The PDK used here is IHP SG13G2 with a modified .lib file: the timing, capacitance and power values were changed, while the .lef, .gds and wire RC files are unchanged. All results below are for the modified .lib, and differ from what the original PDK gives.

$ cat config.mk
export PLATFORM = ihp-sg13g2
export DESIGN_NAME = uart_alu_interface
export DESIGN_NICKNAME = d
export VERILOG_FILES = /design/src/rtl/uart_alu_interface.sv
export SDC_FILE = /design/constraint.sdc
export NUM_CORES = 1
export LEC_CHECK = 0
export BUFFER_PORTS_ARGS = -buffer_cell sg13g2_buf_2
export CORE_UTILIZATION = 51
export CTS_BUF_LIST = sg13g2_buf_16
export DETAILED_ROUTE_END_ITERATION = 8
export HOLD_SLACK_MARGIN = 0.06
export LIB_FILES = /design/modified/sg13g2_stdcell_typ_1p20V_25C.lib
export PLACE_DENSITY = 0.8
export SYNTH_ARGS = -nofsm -noshare
export SYNTH_HDL_FRONTEND = slang
export SYNTH_SLANG_ARGS = --single-unit
$ cat constraint.sdc
create_clock -name i_clock -period 1.2 [get_ports i_clock]
set_input_delay 0 -clock i_clock [delete_from_list [all_inputs] [get_ports i_clock]]
set_output_delay 0 -clock i_clock [all_outputs]
set_load 0.03 [all_outputs]
$ cat src/rtl/uart_alu_interface.sv
// Sequencer between rx_uart and tx_uart: collects A, B, opcode, launches one result byte, waits for tx completion.
// Optional opcode validation enabled by defining UART_ALU_OPCODE_CHECK_EN.
module uart_alu_interface #(
    parameter int NB_DATA = 8,
    parameter int NB_OP   = 6
) (
    input  logic               i_clock,
    input  logic               i_reset,
    input  logic [NB_DATA-1:0] i_rx_data,
    input  logic               i_rx_done_tick,
    input  logic [NB_DATA-1:0] i_alu_result,
    input  logic               i_tx_done_tick,
    output logic [NB_DATA-1:0] o_alu_a,
    output logic [NB_DATA-1:0] o_alu_b,
    output logic [NB_OP-1:0]   o_alu_op,
    output logic [NB_DATA-1:0] o_tx_data,
    output logic               o_tx_start,
    output logic               o_error
);

    typedef enum logic [2:0] {
        WAIT_A  = 3'd0,
        WAIT_B  = 3'd1,
        WAIT_OP = 3'd2,
        SEND    = 3'd3,
        WAIT_TX = 3'd4
    } state_t;

    state_t             r_state, w_state_next;
    logic [NB_DATA-1:0] r_alu_a, w_alu_a_next;
    logic [NB_DATA-1:0] r_alu_b, w_alu_b_next;
    logic [NB_OP-1:0]   r_alu_op, w_alu_op_next;
    logic [NB_DATA-1:0] r_tx_data, w_tx_data_next;
    logic               r_tx_start, w_tx_start_next;
    logic               r_error, w_error_next;
    logic               w_op_valid;

`ifdef UART_ALU_OPCODE_CHECK_EN
    // Only the eight supported ALU functions are accepted, with the spare upper bits clear.
    always_comb begin
        w_op_valid = 1'b0;
        if (i_rx_data[NB_DATA-1:NB_OP] == '0) begin
            case (i_rx_data[NB_OP-1:0])
                NB_OP'(6'b100000), NB_OP'(6'b100010), NB_OP'(6'b100100),
                NB_OP'(6'b100101), NB_OP'(6'b100110), NB_OP'(6'b100111),
                NB_OP'(6'b000011), NB_OP'(6'b000010): w_op_valid = 1'b1;
                default:                               w_op_valid = 1'b0;
            endcase
        end
    end
`else
    assign w_op_valid = 1'b1;
`endif

    always_ff @(posedge i_clock) begin
        if (i_reset) begin
            r_state    <= WAIT_A;
            r_alu_a    <= '0;
            r_alu_b    <= '0;
            r_alu_op   <= '0;
            r_tx_data  <= '0;
            r_tx_start <= 1'b0;
            r_error    <= 1'b0;
        end else begin
            r_state    <= w_state_next;
            r_alu_a    <= w_alu_a_next;
            r_alu_b    <= w_alu_b_next;
            r_alu_op   <= w_alu_op_next;
            r_tx_data  <= w_tx_data_next;
            r_tx_start <= w_tx_start_next;
            r_error    <= w_error_next;
        end
    end

    always_comb begin
        w_state_next    = r_state;
        w_alu_a_next    = r_alu_a;
        w_alu_b_next    = r_alu_b;
        w_alu_op_next   = r_alu_op;
        w_tx_data_next  = r_tx_data;
        w_tx_start_next = 1'b0;
        w_error_next    = 1'b0;
        case (r_state)
            WAIT_A: if (i_rx_done_tick) begin
                w_alu_a_next = i_rx_data;
                w_state_next = WAIT_B;
            end
            WAIT_B: if (i_rx_done_tick) begin
                w_alu_b_next = i_rx_data;
                w_state_next = WAIT_OP;
            end
            WAIT_OP: if (i_rx_done_tick) begin
                if (w_op_valid) begin
                    w_alu_op_next = i_rx_data[NB_OP-1:0];
                    w_state_next  = SEND;
                end else begin
                    w_error_next  = 1'b1;
                    w_state_next  = WAIT_A;
                end
            end
            // The opcode register has been stable for a full cycle, so the ALU output has settled.
            SEND: begin
                w_tx_data_next  = i_alu_result;
                w_tx_start_next = 1'b1;
                w_state_next    = WAIT_TX;
            end
            WAIT_TX: if (i_tx_done_tick) w_state_next = WAIT_A;
            default: w_state_next = WAIT_A;
        endcase
    end

    assign o_alu_a    = r_alu_a;
    assign o_alu_b    = r_alu_b;
    assign o_alu_op   = r_alu_op;
    assign o_tx_data  = r_tx_data;
    assign o_tx_start = r_tx_start;
    assign o_error    = r_error;

endmodule

$ cat ihp-sg13g2_excerpts/config.mk
# Excerpt of ihp-sg13g2/config.mk
# The design's config.mk overrides what is set with ?=.
export DONT_USE_CELLS += \
sg13g2_lgcp_1 \
sg13g2_sighold \
sg13g2_slgcp_1 \
sg13g2_dfrbp_2
export IO_PLACER_V ?= Metal2
export IO_PLACER_H ?= Metal3
export CORE_MARGIN ?= 17.5
export PLACE_DENSITY ?= 0.65
export MIN_ROUTING_LAYER    ?= Metal2
export MAX_ROUTING_LAYER    ?= Metal5
$ cat ihp-sg13g2_excerpts/tech.lef
# Excerpt of ihp-sg13g2/lef/sg13g2_tech.lef
LAYER Metal2
  TYPE ROUTING ;
  DIRECTION VERTICAL ;
  PITCH 0.48 ;
  WIDTH 0.20 ;
END Metal2
LAYER Metal3
  TYPE ROUTING ;
  DIRECTION HORIZONTAL ;
  PITCH 0.42 ;
  WIDTH 0.20 ;
END Metal3
LAYER Metal4
  TYPE ROUTING ;
  DIRECTION VERTICAL ;
  PITCH 0.48 ;
  WIDTH 0.20 ;
END Metal4
LAYER Metal5
  TYPE ROUTING ;
  DIRECTION HORIZONTAL ;
  PITCH 0.42 ;
  WIDTH 0.20 ;
END Metal5
# Excerpt of ihp-sg13g2/lef/sg13g2_stdcell.lef
SITE CoreSite
  CLASS CORE ;
  SIZE 0.48 BY 3.78 ;
END CoreSite
$ cat ihp-sg13g2_excerpts/setRC.tcl
# Excerpt of ihp-sg13g2/setRC.tcl
# Resistance in kohm and capacitance in pF, per um of wire. Final timing uses extracted values instead.
set_layer_rc -layer Metal2 -resistance 2.53519E-03 -capacitance 1.69121E-04
set_layer_rc -layer Metal3 -resistance 1.54329E-03 -capacitance 1.82832E-04
set_layer_rc -layer Metal4 -resistance 6.31424E-04 -capacitance 1.66454E-04
set_layer_rc -layer Metal5 -resistance 6.84051E-04 -capacitance 8.57431E-05
set_wire_rc -signal -resistance 2.07259E-03 -capacitance 1.73072E-04
set_wire_rc -clock -resistance 2.48603E-03 -capacitance 1.44812E-04
$ cat ihp-sg13g2_excerpts/modified/cells.lib
/* modified .lib: these are not the original PDK's values */
/* Excerpt of the modified library that the flow read. It holds, for a selection of cell families,
   the type with the most instances after synthesis of the first run. It also covers part of the
   worst setup path after synthesis of the first run. Delay tables are given for some arcs of that
   path, cut to the rows and columns near its slews and loads. Where several tables fit an arc's
   edges, the slowest sets its delay; tables that set no delay on this path are left out. The other
   tables are samples, cut to their first index points. Other cells, attributes and tables are
   omitted. */
/* /design/modified/sg13g2_stdcell_typ_1p20V_25C.lib (modified) */
library (sg13g2_stdcell_typ_1p20V_25C) {
  delay_model : table_lookup;
  capacitive_load_unit (1,pf);
  leakage_power_unit : "1pW";
  time_unit : "1ns";
  voltage_unit : "1V";
  nom_voltage : 1.2;
  power_lut_template (POWER_7x7ds1) {
    variable_1 : input_transition_time;
    variable_2 : total_output_net_capacitance;
  }
  lu_table_template (TIMING_DELAY_7x7ds1) {
    variable_1 : input_net_transition;
    variable_2 : total_output_net_capacitance;
  }
  power_lut_template (passive_POWER_7x1ds1) {
    variable_1 : input_transition_time;
  }
  cell (sg13g2_a21oi_1) {
    area : 9.072;
    cell_leakage_power : 69.831;
    pin (Y) {
      direction : "output";
      function : "!((A1*A2)+B1)";
      timing () {
        related_pin : "A1";
        timing_sense : negative_unate;
        timing_type : combinational;
        cell_rise (TIMING_DELAY_7x7ds1) {
          index_1 ("0.0186, 0.0966, 0.174");
          index_2 ("0.001, 0.0234");
          values ( \
            "0.0483175, 0.184064", \
            "0.0748272, 0.217497", \
            "0.0893387, 0.245606" \
          );
        }
      }
    }
    pin (A1) {
      direction : "input";
      capacitance : 0.00247141;
    }
    pin (A2) {
      direction : "input";
      capacitance : 0.00250058;
    }
    pin (B1) {
      direction : "input";
      capacitance : 0.0023602;
    }
  }
  cell (sg13g2_and2_1) {
    area : 9.072;
    cell_leakage_power : 104.584;
    pin (X) {
      direction : "output";
      function : "(A*B)";
      timing () {
        related_pin : "A";
        timing_sense : positive_unate;
        timing_type : combinational;
        cell_rise (TIMING_DELAY_7x7ds1) {
          index_1 ("0.0186, 0.0966, 0.174");
          index_2 ("0.001, 0.0234, 0.039");
          values ( \
            "0.053701, 0.109416, 0.144816", \
            "0.0797746, 0.136278, 0.171616", \
            "0.0968849, 0.154058, 0.189579" \
          );
        }
      }
    }
    pin (A) {
      direction : "input";
      capacitance : 0.00185607;
    }
    pin (B) {
      direction : "input";
      capacitance : 0.00185137;
    }
  }
  cell (sg13g2_buf_4) {
    area : 14.5152;
    cell_leakage_power : 344.101;
    pin (X) {
      direction : "output";
      function : "A";
      timing () {
        related_pin : "A";
        timing_sense : positive_unate;
        timing_type : combinational;
        cell_fall (TIMING_DELAY_7x7ds1) {
          index_1 ("0.0186, 0.0966");
          index_2 ("0.001, 0.0936, 0.156");
          values ( \
            "0.0605713, 0.122847, 0.157197", \
            "0.0968497, 0.160103, 0.194606" \
          );
        }
      }
    }
    pin (A) {
      direction : "input";
      capacitance : 0.00355406;
    }
  }
  cell (sg13g2_dfrbpq_1) {
    area : 48.9888;
    cell_leakage_power : 393.097;
    pin (Q) {
      direction : "output";
      function : "IQ";
      timing () {
        related_pin : "CLK";
        timing_sense : non_unate;
        timing_type : rising_edge;
        cell_rise (TIMING_DELAY_7x7ds1) {
          index_1 ("0.0186, 0.0966");
          index_2 ("0.0234, 0.039, 0.0648");
          values ( \
            "0.296885, 0.354928, 0.451234", \
            "0.348001, 0.4062, 0.502026" \
          );
        }
      }
    }
    pin (CLK) {
      direction : "input";
      capacitance : 0.00221574;
      internal_power () {
        rise_power (passive_POWER_7x1ds1) {
          index_1 ("0.0186, 0.0966, 0.174");
          values ( \
            "0.0112677, 0.0108737, 0.0109006" \
          );
        }
      }
    }
    pin (D) {
      direction : "input";
      capacitance : 0.0011357;
    }
    pin (RESET_B) {
      direction : "input";
      capacitance : 0.00406933;
    }
    ff (IQ,IQN) {
      clear : "RESET_B'";
      clocked_on : "CLK";
      next_state : "D";
    }
  }
  cell (sg13g2_inv_1) {
    area : 5.4432;
    cell_leakage_power : 46.6224;
    pin (Y) {
      direction : "output";
      function : "!(A)";
      timing () {
        related_pin : "A";
        timing_sense : negative_unate;
        timing_type : combinational;
        cell_rise (TIMING_DELAY_7x7ds1) {
          index_1 ("0.0186, 0.0966, 0.174");
          index_2 ("0.001, 0.0234");
          values ( \
            "0.0164518, 0.0679175", \
            "0.0318667, 0.101903", \
            "0.0395674, 0.128824" \
          );
        }
      }
    }
    pin (A) {
      direction : "input";
      capacitance : 0.00209324;
    }
  }
  cell (sg13g2_mux2_1) {
    area : 18.144;
    cell_leakage_power : 165.047;
    pin (X) {
      direction : "output";
      function : "(!S*A0)+(S*A1)";
      timing () {
        related_pin : "S";
        timing_sense : negative_unate;
        timing_type : combinational;
        when : "(A0 * !A1)";
        cell_rise (TIMING_DELAY_7x7ds1) {
          index_1 ("0.0186, 0.0966, 0.174");
          index_2 ("0.001, 0.0234");
          values ( \
            "0.0959165, 0.153387", \
            "0.123556, 0.181113", \
            "0.140746, 0.198281" \
          );
        }
      }
      internal_power () {
        related_pin : "S";
        rise_power (POWER_7x7ds1) {
          index_1 ("0.0186, 0.0966");
          index_2 ("0.001, 0.0234");
          values ( \
            "0.0107106, 0.0111597", \
            "0.0106028, 0.0110291" \
          );
        }
      }
    }
    pin (A0) {
      direction : "input";
      capacitance : 0.00230786;
    }
    pin (A1) {
      direction : "input";
      capacitance : 0.00239423;
    }
    pin (S) {
      direction : "input";
      capacitance : 0.00419176;
    }
  }
  cell (sg13g2_nand3_1) {
    area : 9.072;
    cell_leakage_power : 61.9012;
    pin (Y) {
      direction : "output";
      function : "!(A*B*C)";
    }
    pin (A) {
      direction : "input";
      capacitance : 0.00264939;
    }
    pin (B) {
      direction : "input";
      capacitance : 0.00276873;
    }
    pin (C) {
      direction : "input";
      capacitance : 0.00274084;
    }
  }
  cell (sg13g2_nand3b_1) {
    area : 12.7008;
    pin (Y) {
      direction : "output";
      function : "!(!A_N*B*C)";
      timing () {
        related_pin : "B";
        timing_sense : negative_unate;
        timing_type : combinational;
        cell_fall (TIMING_DELAY_7x7ds1) {
          index_1 ("0.0966, 0.174, 0.3294");
          index_2 ("0.001, 0.0234, 0.039");
          values ( \
            "0.111008, 0.309536, 0.438026", \
            "0.134282, 0.352145, 0.483003", \
            "0.166163, 0.425686, 0.566463" \
          );
        }
      }
    }
    pin (A_N) {
      direction : "input";
      capacitance : 0.00204476;
    }
    pin (B) {
      direction : "input";
      capacitance : 0.00273524;
    }
    pin (C) {
      direction : "input";
      capacitance : 0.00275065;
    }
  }
  cell (sg13g2_nor2b_1) {
    area : 9.072;
    cell_leakage_power : 100.299;
    pin (Y) {
      direction : "output";
      function : "!(A+!B_N)";
      timing () {
        related_pin : "B_N";
        timing_sense : positive_unate;
        timing_type : combinational;
        cell_rise (TIMING_DELAY_7x7ds1) {
          index_1 ("0.0186, 0.0966");
          index_2 ("0.001, 0.0234, 0.039");
          values ( \
            "0.0718906, 0.203199, 0.292994", \
            "0.105429, 0.236985, 0.327056" \
          );
        }
      }
      internal_power () {
        related_pin : "B_N";
        rise_power (POWER_7x7ds1) {
          index_1 ("0.0186, 0.0966");
          index_2 ("0.001, 0.0234");
          values ( \
            "0.00488974, 0.00507718", \
            "0.00477809, 0.00501801" \
          );
        }
      }
    }
    pin (A) {
      direction : "input";
      capacitance : 0.00266037;
    }
    pin (B_N) {
      direction : "input";
      capacitance : 0.002062;
    }
  }
  cell (sg13g2_or4_1) {
    area : 14.5152;
    cell_leakage_power : 131.556;
    pin (X) {
      direction : "output";
      function : "(A+B+C+D)";
      timing () {
        related_pin : "A";
        timing_sense : positive_unate;
        timing_type : combinational;
        cell_rise (TIMING_DELAY_7x7ds1) {
          index_1 ("0.0186, 0.0966");
          index_2 ("0.001, 0.0234");
          values ( \
            "0.0601195, 0.1221", \
            "0.0984607, 0.160305" \
          );
        }
      }
    }
    pin (A) {
      direction : "input";
      capacitance : 0.00230319;
    }
    pin (B) {
      direction : "input";
      capacitance : 0.00222246;
    }
    pin (C) {
      direction : "input";
      capacitance : 0.00219331;
    }
    pin (D) {
      direction : "input";
      capacitance : 0.00212024;
    }
  }
  cell (sg13g2_tiehi) {
    area : 7.2576;
    cell_leakage_power : 36.5816;
    pin (L_HI) {
      direction : "output";
      function : "1";
    }
  }
}
Results with the modified .lib:
======== The excerpt's cells in the synthesized netlist of the first run ========
instances and area
  library cell                  count  area of all instances (sq um)
  nor2b_1                       38     344.7
  dfrbpq_1                      34     1665.6
  mux2_1                        30     544.3
  buf_4                         6      87.1
  a21oi_1                       2      18.1
  nand3_1                       2      18.1
  or4_1                         1      14.5
  nand3b_1                      1      12.7
  and2_1                        1      9.1
  tiehi                         1      7.3
  inv_1                         1      5.4
  types not in the excerpt (8)  13     127.0
  all cells                     130    2854.1

======== Worst setup path after synthesis of the first run, arc by arc ========
OpenSTA, ideal clock, no wires.
start of the path
  path type ............................... register -> register
  launch clock arrival .................... 0.0000 ns
arcs
  library cell  arc       edges         input transition (ns)  fanout  load (pF)  cell delay (ns)  arrival at the output (ns)
  dfrbpq_1      CLK to Q  rise to rise  0.0000                 8       0.0237     0.2860           0.2860
  nand3b_1      B to Y    rise to fall  0.1400                 1       0.0034     0.1465           0.4325
  buf_4         A to X    fall to fall  0.0946                 10      0.0383     0.1214           0.5539
  mux2_1        S to X    fall to rise  0.0441                 1       0.0021     0.1077           0.6616
  nor2b_1       B_N to Y  rise to rise  0.0302                 1       0.0011     0.0776           0.7393
at the end point
  arrival time ............................ 0.7393 ns
  data required time ...................... 1.0352 ns
  slack ................................... 0.2959 ns

Results with the modified .lib:
==> results of run 1 <==
## layout make-up
type                            instances  area share (%)
Multi-Input combinational cell         83           26.34
Inverter                                1          0.1367
Clock buffer                            9           10.26
Timing Repair Buffer                   64           14.22
Clock inverter                          6          0.8204
Tie cell                               35           6.381
Sequential cell                        34           41.84
## worst reg2reg max path, stage delays in order, from the launching register on
cell      delay [ps]
dfrbpq_1         290
nand3b_1         220
buf_1            190
mux2_1           140
nor2b_1           90
## power by group through the flow
| stage | clock, W | combinational [W] | sequential, W |
|---|---|---|---|
| after floorplan | 0 | 0.000130 | 0.00169 |
| after global placement | 0 | 0.000236 | 0.00165 |
| after detailed placement | 0 | 0.000243 | 0.00165 |
| after CTS | 0.00181 | 0.000247 | 0.00164 |
| after global routing | 0.00186 | 0.000268 | 0.00165 |
| final | 0.00179 | 0.000248 | 0.00164 |
## layout by cell type (no fill, tap or decap), types with 2 or more instances in the layout
cell type  count
buf_2         51
nor2b_1       38
dfrbpq_1      34
tiehi         34
mux2_1        30
buf_1         12
buf_16         9
inv_1          7
nor2b_2        2
nand3_1        2
nor2_1         2
a21oi_1        2
nor3_1         2
## state kept, by name (all words and copies together), names as in the netlist
| register | cells |
|---|---|
| r_state | 3 |
| o_tx_start | 1 |
| o_alu_op | 6 |
| o_tx_data | 8 |
| o_alu_a | 8 |
| o_alu_b | 8 |
## path summary, 6_finish.rpt
kind / start / endpoint / slack [ps] / depth (start not counted)
max: r_state[1] / o_tx_data[4] / 100 / 4
min: i_rx_done_tick / r_state[0] / 80 / 3
max reg2reg: r_state[1] / o_tx_data[4] / 100 / 4
min reg2reg: r_state[2] / r_state[0] / 390 / 1
## layer usage
layer	wire length (um)	vias up	part of all wire, %	GRT usage, %
Metal4	136	0	2.4	0.3597
Metal1	-	622	-	-
Metal5	0	-	0	0
Metal3	1969	14	35	8.314
Metal2	3537	511	63	20.74
## logic make-up after synthesis
| family | Yosys count | share of synthesized area, % |
|---|---|---|
| simple gates | 50 | 16.34 |
| other cells | 2 | 0.5086 |
| mux | 31 | 19.77 |
| compound gates | 2 | 0.6357 |
| buf+inv | 11 | 4.387 |
| flops | 34 | 58.36 |
## timing repair
action	in CTS	in global routing
hold endpoints to repair	1	0
endpoints found under the setup margin	0	0
setup buffers	0	0
hold buffers	1	0
## metrics by stage
| step | instances | setup WS [ps] | total power [W] |
|---|---|---|---|
| floorplan | 163 | 295.9 | 0.001817 |
| global placement | 216 | 179.5 | 0.001886 |
| detailed placement | 216 | 129.5 | 0.001896 |
| CTS | 232 | 98.37 | 0.003697 |
| global route | 232 | 24.43 | 0.003774 |
| finish | 232 | 98.92 | 0.003678 |
==> out/qor.csv, run 1 <==
metric,value,unit
status,completed,
portBuffers,50,
wirelength,5.643,mm
part_of_the_cycle_the_worst_path_needs,91.76,%
fin_worst_hold_slack,78.36,ps
share_seq_of_total_power,44.7,%
area_of_the_core_region,0.005343,mm2
tns,0,ps
dominantRegCellSynth,dfrbpq_1,
path_buf_inv,1,
power.switching_fraction,13.34,%
rsz_0062_raised_after_global_routing,no,
cts_buffer_depth,2,
die_width,109.8,um
timing.fmax,908.2,MHz
avgRoutedWirePerCell,24.32,um
synth.top_cell.area_share,58.36,%
nFillCells,226,
post_dp_cell_area,0.003524,mm2
worst_clock_skew,1.447,ps
globalRoute.totalOverflow,0,
grt_first_pass_wirelength,8.712,mm
post_synth_most_frequent_cells,"nor2b_1 (38), dfrbpq_1 (34), mux2_1 (30)",
clk-insertion-delay-late,150,ps
grt_start_max_net_pins,9,
i_o_pin_total,52,
antenna_violating_nets_post_route,0,
worstPathArrival,1080,ps
timing.critical_path.required,1180,ps
clock_sink_count,34,
postSynthRegisterBits,34,
synth.area.top_cells,"dfrbpq_1 (58%), mux2_1 (19%), nor2b_1 (12%)",
cp_top_family,simple AND/OR/NAND/NOR gates,
fin_crit,1101,ps
multiInputGateArea,0.001049,mm2
cts_tree,built,
num-nets-final,248,
timing.final.setup_violations,0,
synth-seq-area-share,58.36,%
area_delta_synth_final,39.48,%
p_switching,0.0004905,W
post-route-util,74.50,%
design.die.area,0.01206,mm2
drv_fanout,0,
number_of_global_route_vias_before_repair,1228,
numCtsBuffers,9,
sequential_area,0.001666,mm2
cts_htree_levels,3,
stdcell_area,0.003981,mm2
maxSlewHeadroom,92.05,%
maxCapViolCount,0,
fp-row-count,19,
gp_routability_congestion,0.5105,
initial_antenna_violation_count,0,
post-synth-top-count-cell,nor2b_1,
detailedRoute.firstIterationViolations,54,
cts.clk_slew.worst_paths,20,ps
nWellTaps,0,
final_max_slew_viol_count,0,
critical_path.max_fanout,7,
timing.hold.worst.class,in2reg,
vertical_extent_of_the_die,109.8,um
clock_tree.root_cell,buf_16,
cp_slowest_stage_delay,290,ps
timing_worst_slew_pin_value,199.3,ps
crit_path_top_delay_cell,dfrbpq_1,
initial_core_util,53.41,%
hold_viol,0,
critical_path.startpoint_type,flip-flop,
place.detailed.hpwl,4.373,mm
share_of_final_layout_standard_cells_stronger_than_drive_strength_1,27.16,%
netlist-cell-type-count,19,
via_per_inst,4.944,
max-vdd-ir-drop,6.427,mV
ys.warnings.count,1,
p_leak,87.58,nW
synth_area_per_cell,21.95,um2
first_pass_iteration_count_of_the_detailed_router,4,
gr-usage-all-layers,6.908,%
synthCells,130,
endpoint_kind,flip-flop,
drt_drc_violations_left,0,
diodes,0,
syn-cell-area,0.002854,mm2
worstPathCellList,nand3b_1 -> buf_1 -> mux2_1 -> nor2b_1,
vias,1147,
comb_power_share,6.7,%
p_int,0.003187,W
power_density,923.9,mW/mm2
postCtsResizedCells,0,
yosys.area.top_type,dfrbpq_1,
worst_setup_path_class,reg2reg,
power_frac_clock,48.6,%
Power figures use the tool's default switching activity.
==> run 2: changes to the inputs <==
==> constraint.sdc (replaced) <==
create_clock -name i_clock -period 1.2 [get_ports i_clock]
set_input_delay 0.12 -clock i_clock [delete_from_list [all_inputs] [get_ports i_clock]]
set_output_delay 0.12 -clock i_clock [all_outputs]
set_load 0.03 [all_outputs]
Results with the modified .lib:
==> run 2 against run 1 <==
Fmax increased by 2.1%; first-iteration DRC count increased by 26%; wire length decreased by 6.9%; global-route usage decreased by 0.66 points; setup slack improved by 23 ps; worst hold slack improved by 130 ps; register-to-register slack improved by 20 ps; clock-buffer cell count unchanged; cell area decreased by 0.46%; via count decreased by 3.5%.
==> out/qor.csv, run 2 (same netlist as run 1, synthesis figures left out) <==
metric,value,unit,change
status,completed,,unchanged
maxCapViolCount,0,,unchanged
share_seq_of_total_power,44.6,%,was 44.7%
cp_top_family,buffers and inverters,,was simple AND/OR/NAND/NOR gates
timing.final.setup_violations,0,,unchanged
nFillCells,219,,was 226
num-nets-final,247,,was 248
gr-usage-all-layers,6.251,%,was 6.908%
drv_fanout,0,,unchanged
diodes,0,,unchanged
number_of_global_route_vias_before_repair,1209,,was 1228
cts_tree,built,,unchanged
cts_buffer_depth,2,,unchanged
p_int,0.003185,W,was 0.003187 W
cts_htree_levels,3,,unchanged
i_o_pin_total,52,,unchanged
cts.clk_slew.worst_paths,20,ps,about the same
vias,1107,,was 1147
worst_clock_skew,1.584,ps,was 1.447 ps
clk-insertion-delay-late,150,ps,about the same
final_max_slew_viol_count,0,,unchanged
critical_path.max_fanout,7,,unchanged
grt_start_max_net_pins,9,,unchanged
share_of_final_layout_standard_cells_stronger_than_drive_strength_1,26.84,%,was 27.16%
area_delta_synth_final,38.84,%,was 39.48%
numCtsBuffers,9,,unchanged
maxSlewHeadroom,93.10,%,was 92.05%
place.detailed.hpwl,4.293,mm,was 4.373 mm
clock_sink_count,34,,unchanged
endpoint_kind,flip-flop,,unchanged
initial_antenna_violation_count,0,,unchanged
fin_crit,1078,ps,was 1101 ps
metal2_wire_length,3.192,mm,was 3.537 mm
nWellTaps,0,,unchanged
final_common_cell,buf_2,,unchanged
part_of_the_cycle_the_worst_path_needs,89.83,%,was 91.76%
timing_worst_slew_pin_value,172.9,ps,was 199.3 ps
clock_tree.root_cell,buf_16,,unchanged
path_buf_inv,2,,was 1
power.switching_fraction,13.45,%,was 13.34%
place_worst_setup_slack,136.6,ps,was 129.5 ps
timing.critical_path.required,1190,ps,was 1180 ps
drt_drc_violations_left,0,,unchanged
vertical_extent_of_the_die,109.8,um,unchanged
avgRoutedWirePerCell,22.74,um,was 24.32 um
power_frac_clock,48.8,%,was 48.6%
hold_viol,0,,unchanged
rsz_0062_raised_after_global_routing,no,,unchanged
reg2reg_depth,5,,was 4
tns,0,ps,unchanged
number_of_buffers_inserted_for_hold_repair_after_clock_tree_synthesis,0,,was 1
worstPathCellList,buf_1 -> nor2b_2 -> nand3_1 -> buf_1 -> mux2_1,,was nand3b_1 -> buf_1 -> mux2_1 -> nor2b_1
via_per_inst,4.792,,was 4.944
metal4_wirelength,88,um,was 136 um
metal3WireLength,1.970,mm,was 1.969 mm
area_of_the_core_region,0.005343,mm2,unchanged
critical_path.startpoint_type,flip-flop,,unchanged
layout.cells.most_common_list,"buf_2 (50), nor2b_1 (38), dfrbpq_1 (34), tiehi (34), mux2_1 (30)",,"was buf_2 (51), nor2b_1 (38), dfrbpq_1 (34), tiehi (34), mux2_1 (30)"
portBuffers,50,,unchanged
cp_slowest_stage_delay,230,ps,was 290 ps
grt_first_pass_wirelength,8.064,mm,was 8.712 mm
max-vdd-ir-drop,31.01,mV,was 6.427 mV
worst_case_setup_margin_in_the_final_layout,122.0,ps,was 98.92 ps
power_density,928.7,mW/mm2,was 923.9 mW/mm2
die_width,109.8,um,unchanged
detailedRoute.firstIterationViolations,68,,was 54
whs_path_depth,3,,unchanged
antenna_violating_nets_post_route,0,,unchanged
first_pass_iteration_count_of_the_detailed_router,4,,unchanged
timing.hold.worst.class,in2reg,,unchanged
postCtsResizedCells,0,,unchanged
cts.repair_timing.setup_buffer_count,0,,unchanged
gp_routability_congestion,0.5099,,was 0.5105
p_leak,87.35,nW,was 87.58 nW
fp-row-count,19,,unchanged
p_switching,0.0004950,W,was 0.0004905 W
wirelength,5.254,mm,was 5.643 mm
worst_setup_path_class,reg2reg,,unchanged
cp_num_cells,5,,was 4
design.die.area,0.01206,mm2,unchanged
globalRoute.totalOverflow,0,,unchanged
comb_power_share,6.6,%,was 6.7%
critPathMostFrequentCell,buf_1,,
worstPathArrival,1070,ps,was 1080 ps
initial_core_util,53.41,%,unchanged
crit_path_top_delay_cell,dfrbpq_1,,unchanged
timing.fmax,927.7,MHz,was 908.2 MHz
==> run 2: changes by cell type in the layout (fill, tap and decap cells not counted) <==
cell | before | now
buf_1 | 12 | 13
buf_2 | 51 | 50
dlygate4sd3_1 | 1 | 0
==> run 2: stage by stage <==
| stage | instance area, um2 | hold WS (ps) | total power (W) | utilization, % | instances |
|---|---|---|---|---|---|
| 3_3_place_gp | 3522 | 349.9 | 0.001885 | 65.91 | 216 |
| 6_report | 3963 | 204.3 | 0.003680 | 74.16 | 231 |
| 3_5_place_dp | 3522 | 353.6 | 0.001893 | 65.91 | 216 |
| 2_1_floorplan | 3094 | 266.6 | 0.001817 | - | 163 |
| 5_1_grt | 3963 | 202.0 | 0.003769 | 74.16 | 231 |
| 4_1_cts | 3963 | 187.2 | 0.003706 | 74.16 | 231 |
==> run 2: path summary, 6_finish.rpt <==
check / from / endpoint / slack, ps
max: r_state[0] / o_alu_op[2] / 120
min: i_tx_done_tick / r_state[2] / 200
max reg2reg: r_state[0] / o_alu_op[2] / 120
min reg2reg: r_state[2] / r_state[0] / 390
==> run 2: worst reg2reg max path: stages, from the launching register on <==
cell	delay, ps
dfrbpq_1	230
buf_1	120
nor2b_2	80
nand3_1	200
buf_1	170
mux2_1	130
==> run 2: routing by layer <==
metal,track usage [%],share of wire [%]
Metal5,0,0.038
Metal4,0.03997,1.7
Metal3,8.225,37
Metal2,18.11,61
==> run 2: power groups by stage <==
stage	Sequential (W)	Combinational, W	Clock (W)
2_1_floorplan	0.00169	0.000130	0
3_3_place_gp	0.00165	0.000235	0
3_5_place_dp	0.00165	0.000242	0
4_1_cts	0.00164	0.000242	0.00182
5_1_grt	0.00164	0.000260	0.00186
6_report	0.00164	0.000242	0.00180
==> run 2: cell type report <==
type	count	area, um2	area share [%]
clock buffers	9	408.2	10.30
clock inverters	6	32.66	0.8242
inverters	1	5.443	0.1374
multi-input cells	83	1049	26.47
flip-flops and latches	34	1666	42.03
tie cells	35	254.0	6.410
repair buffers	63	547.9	13.83
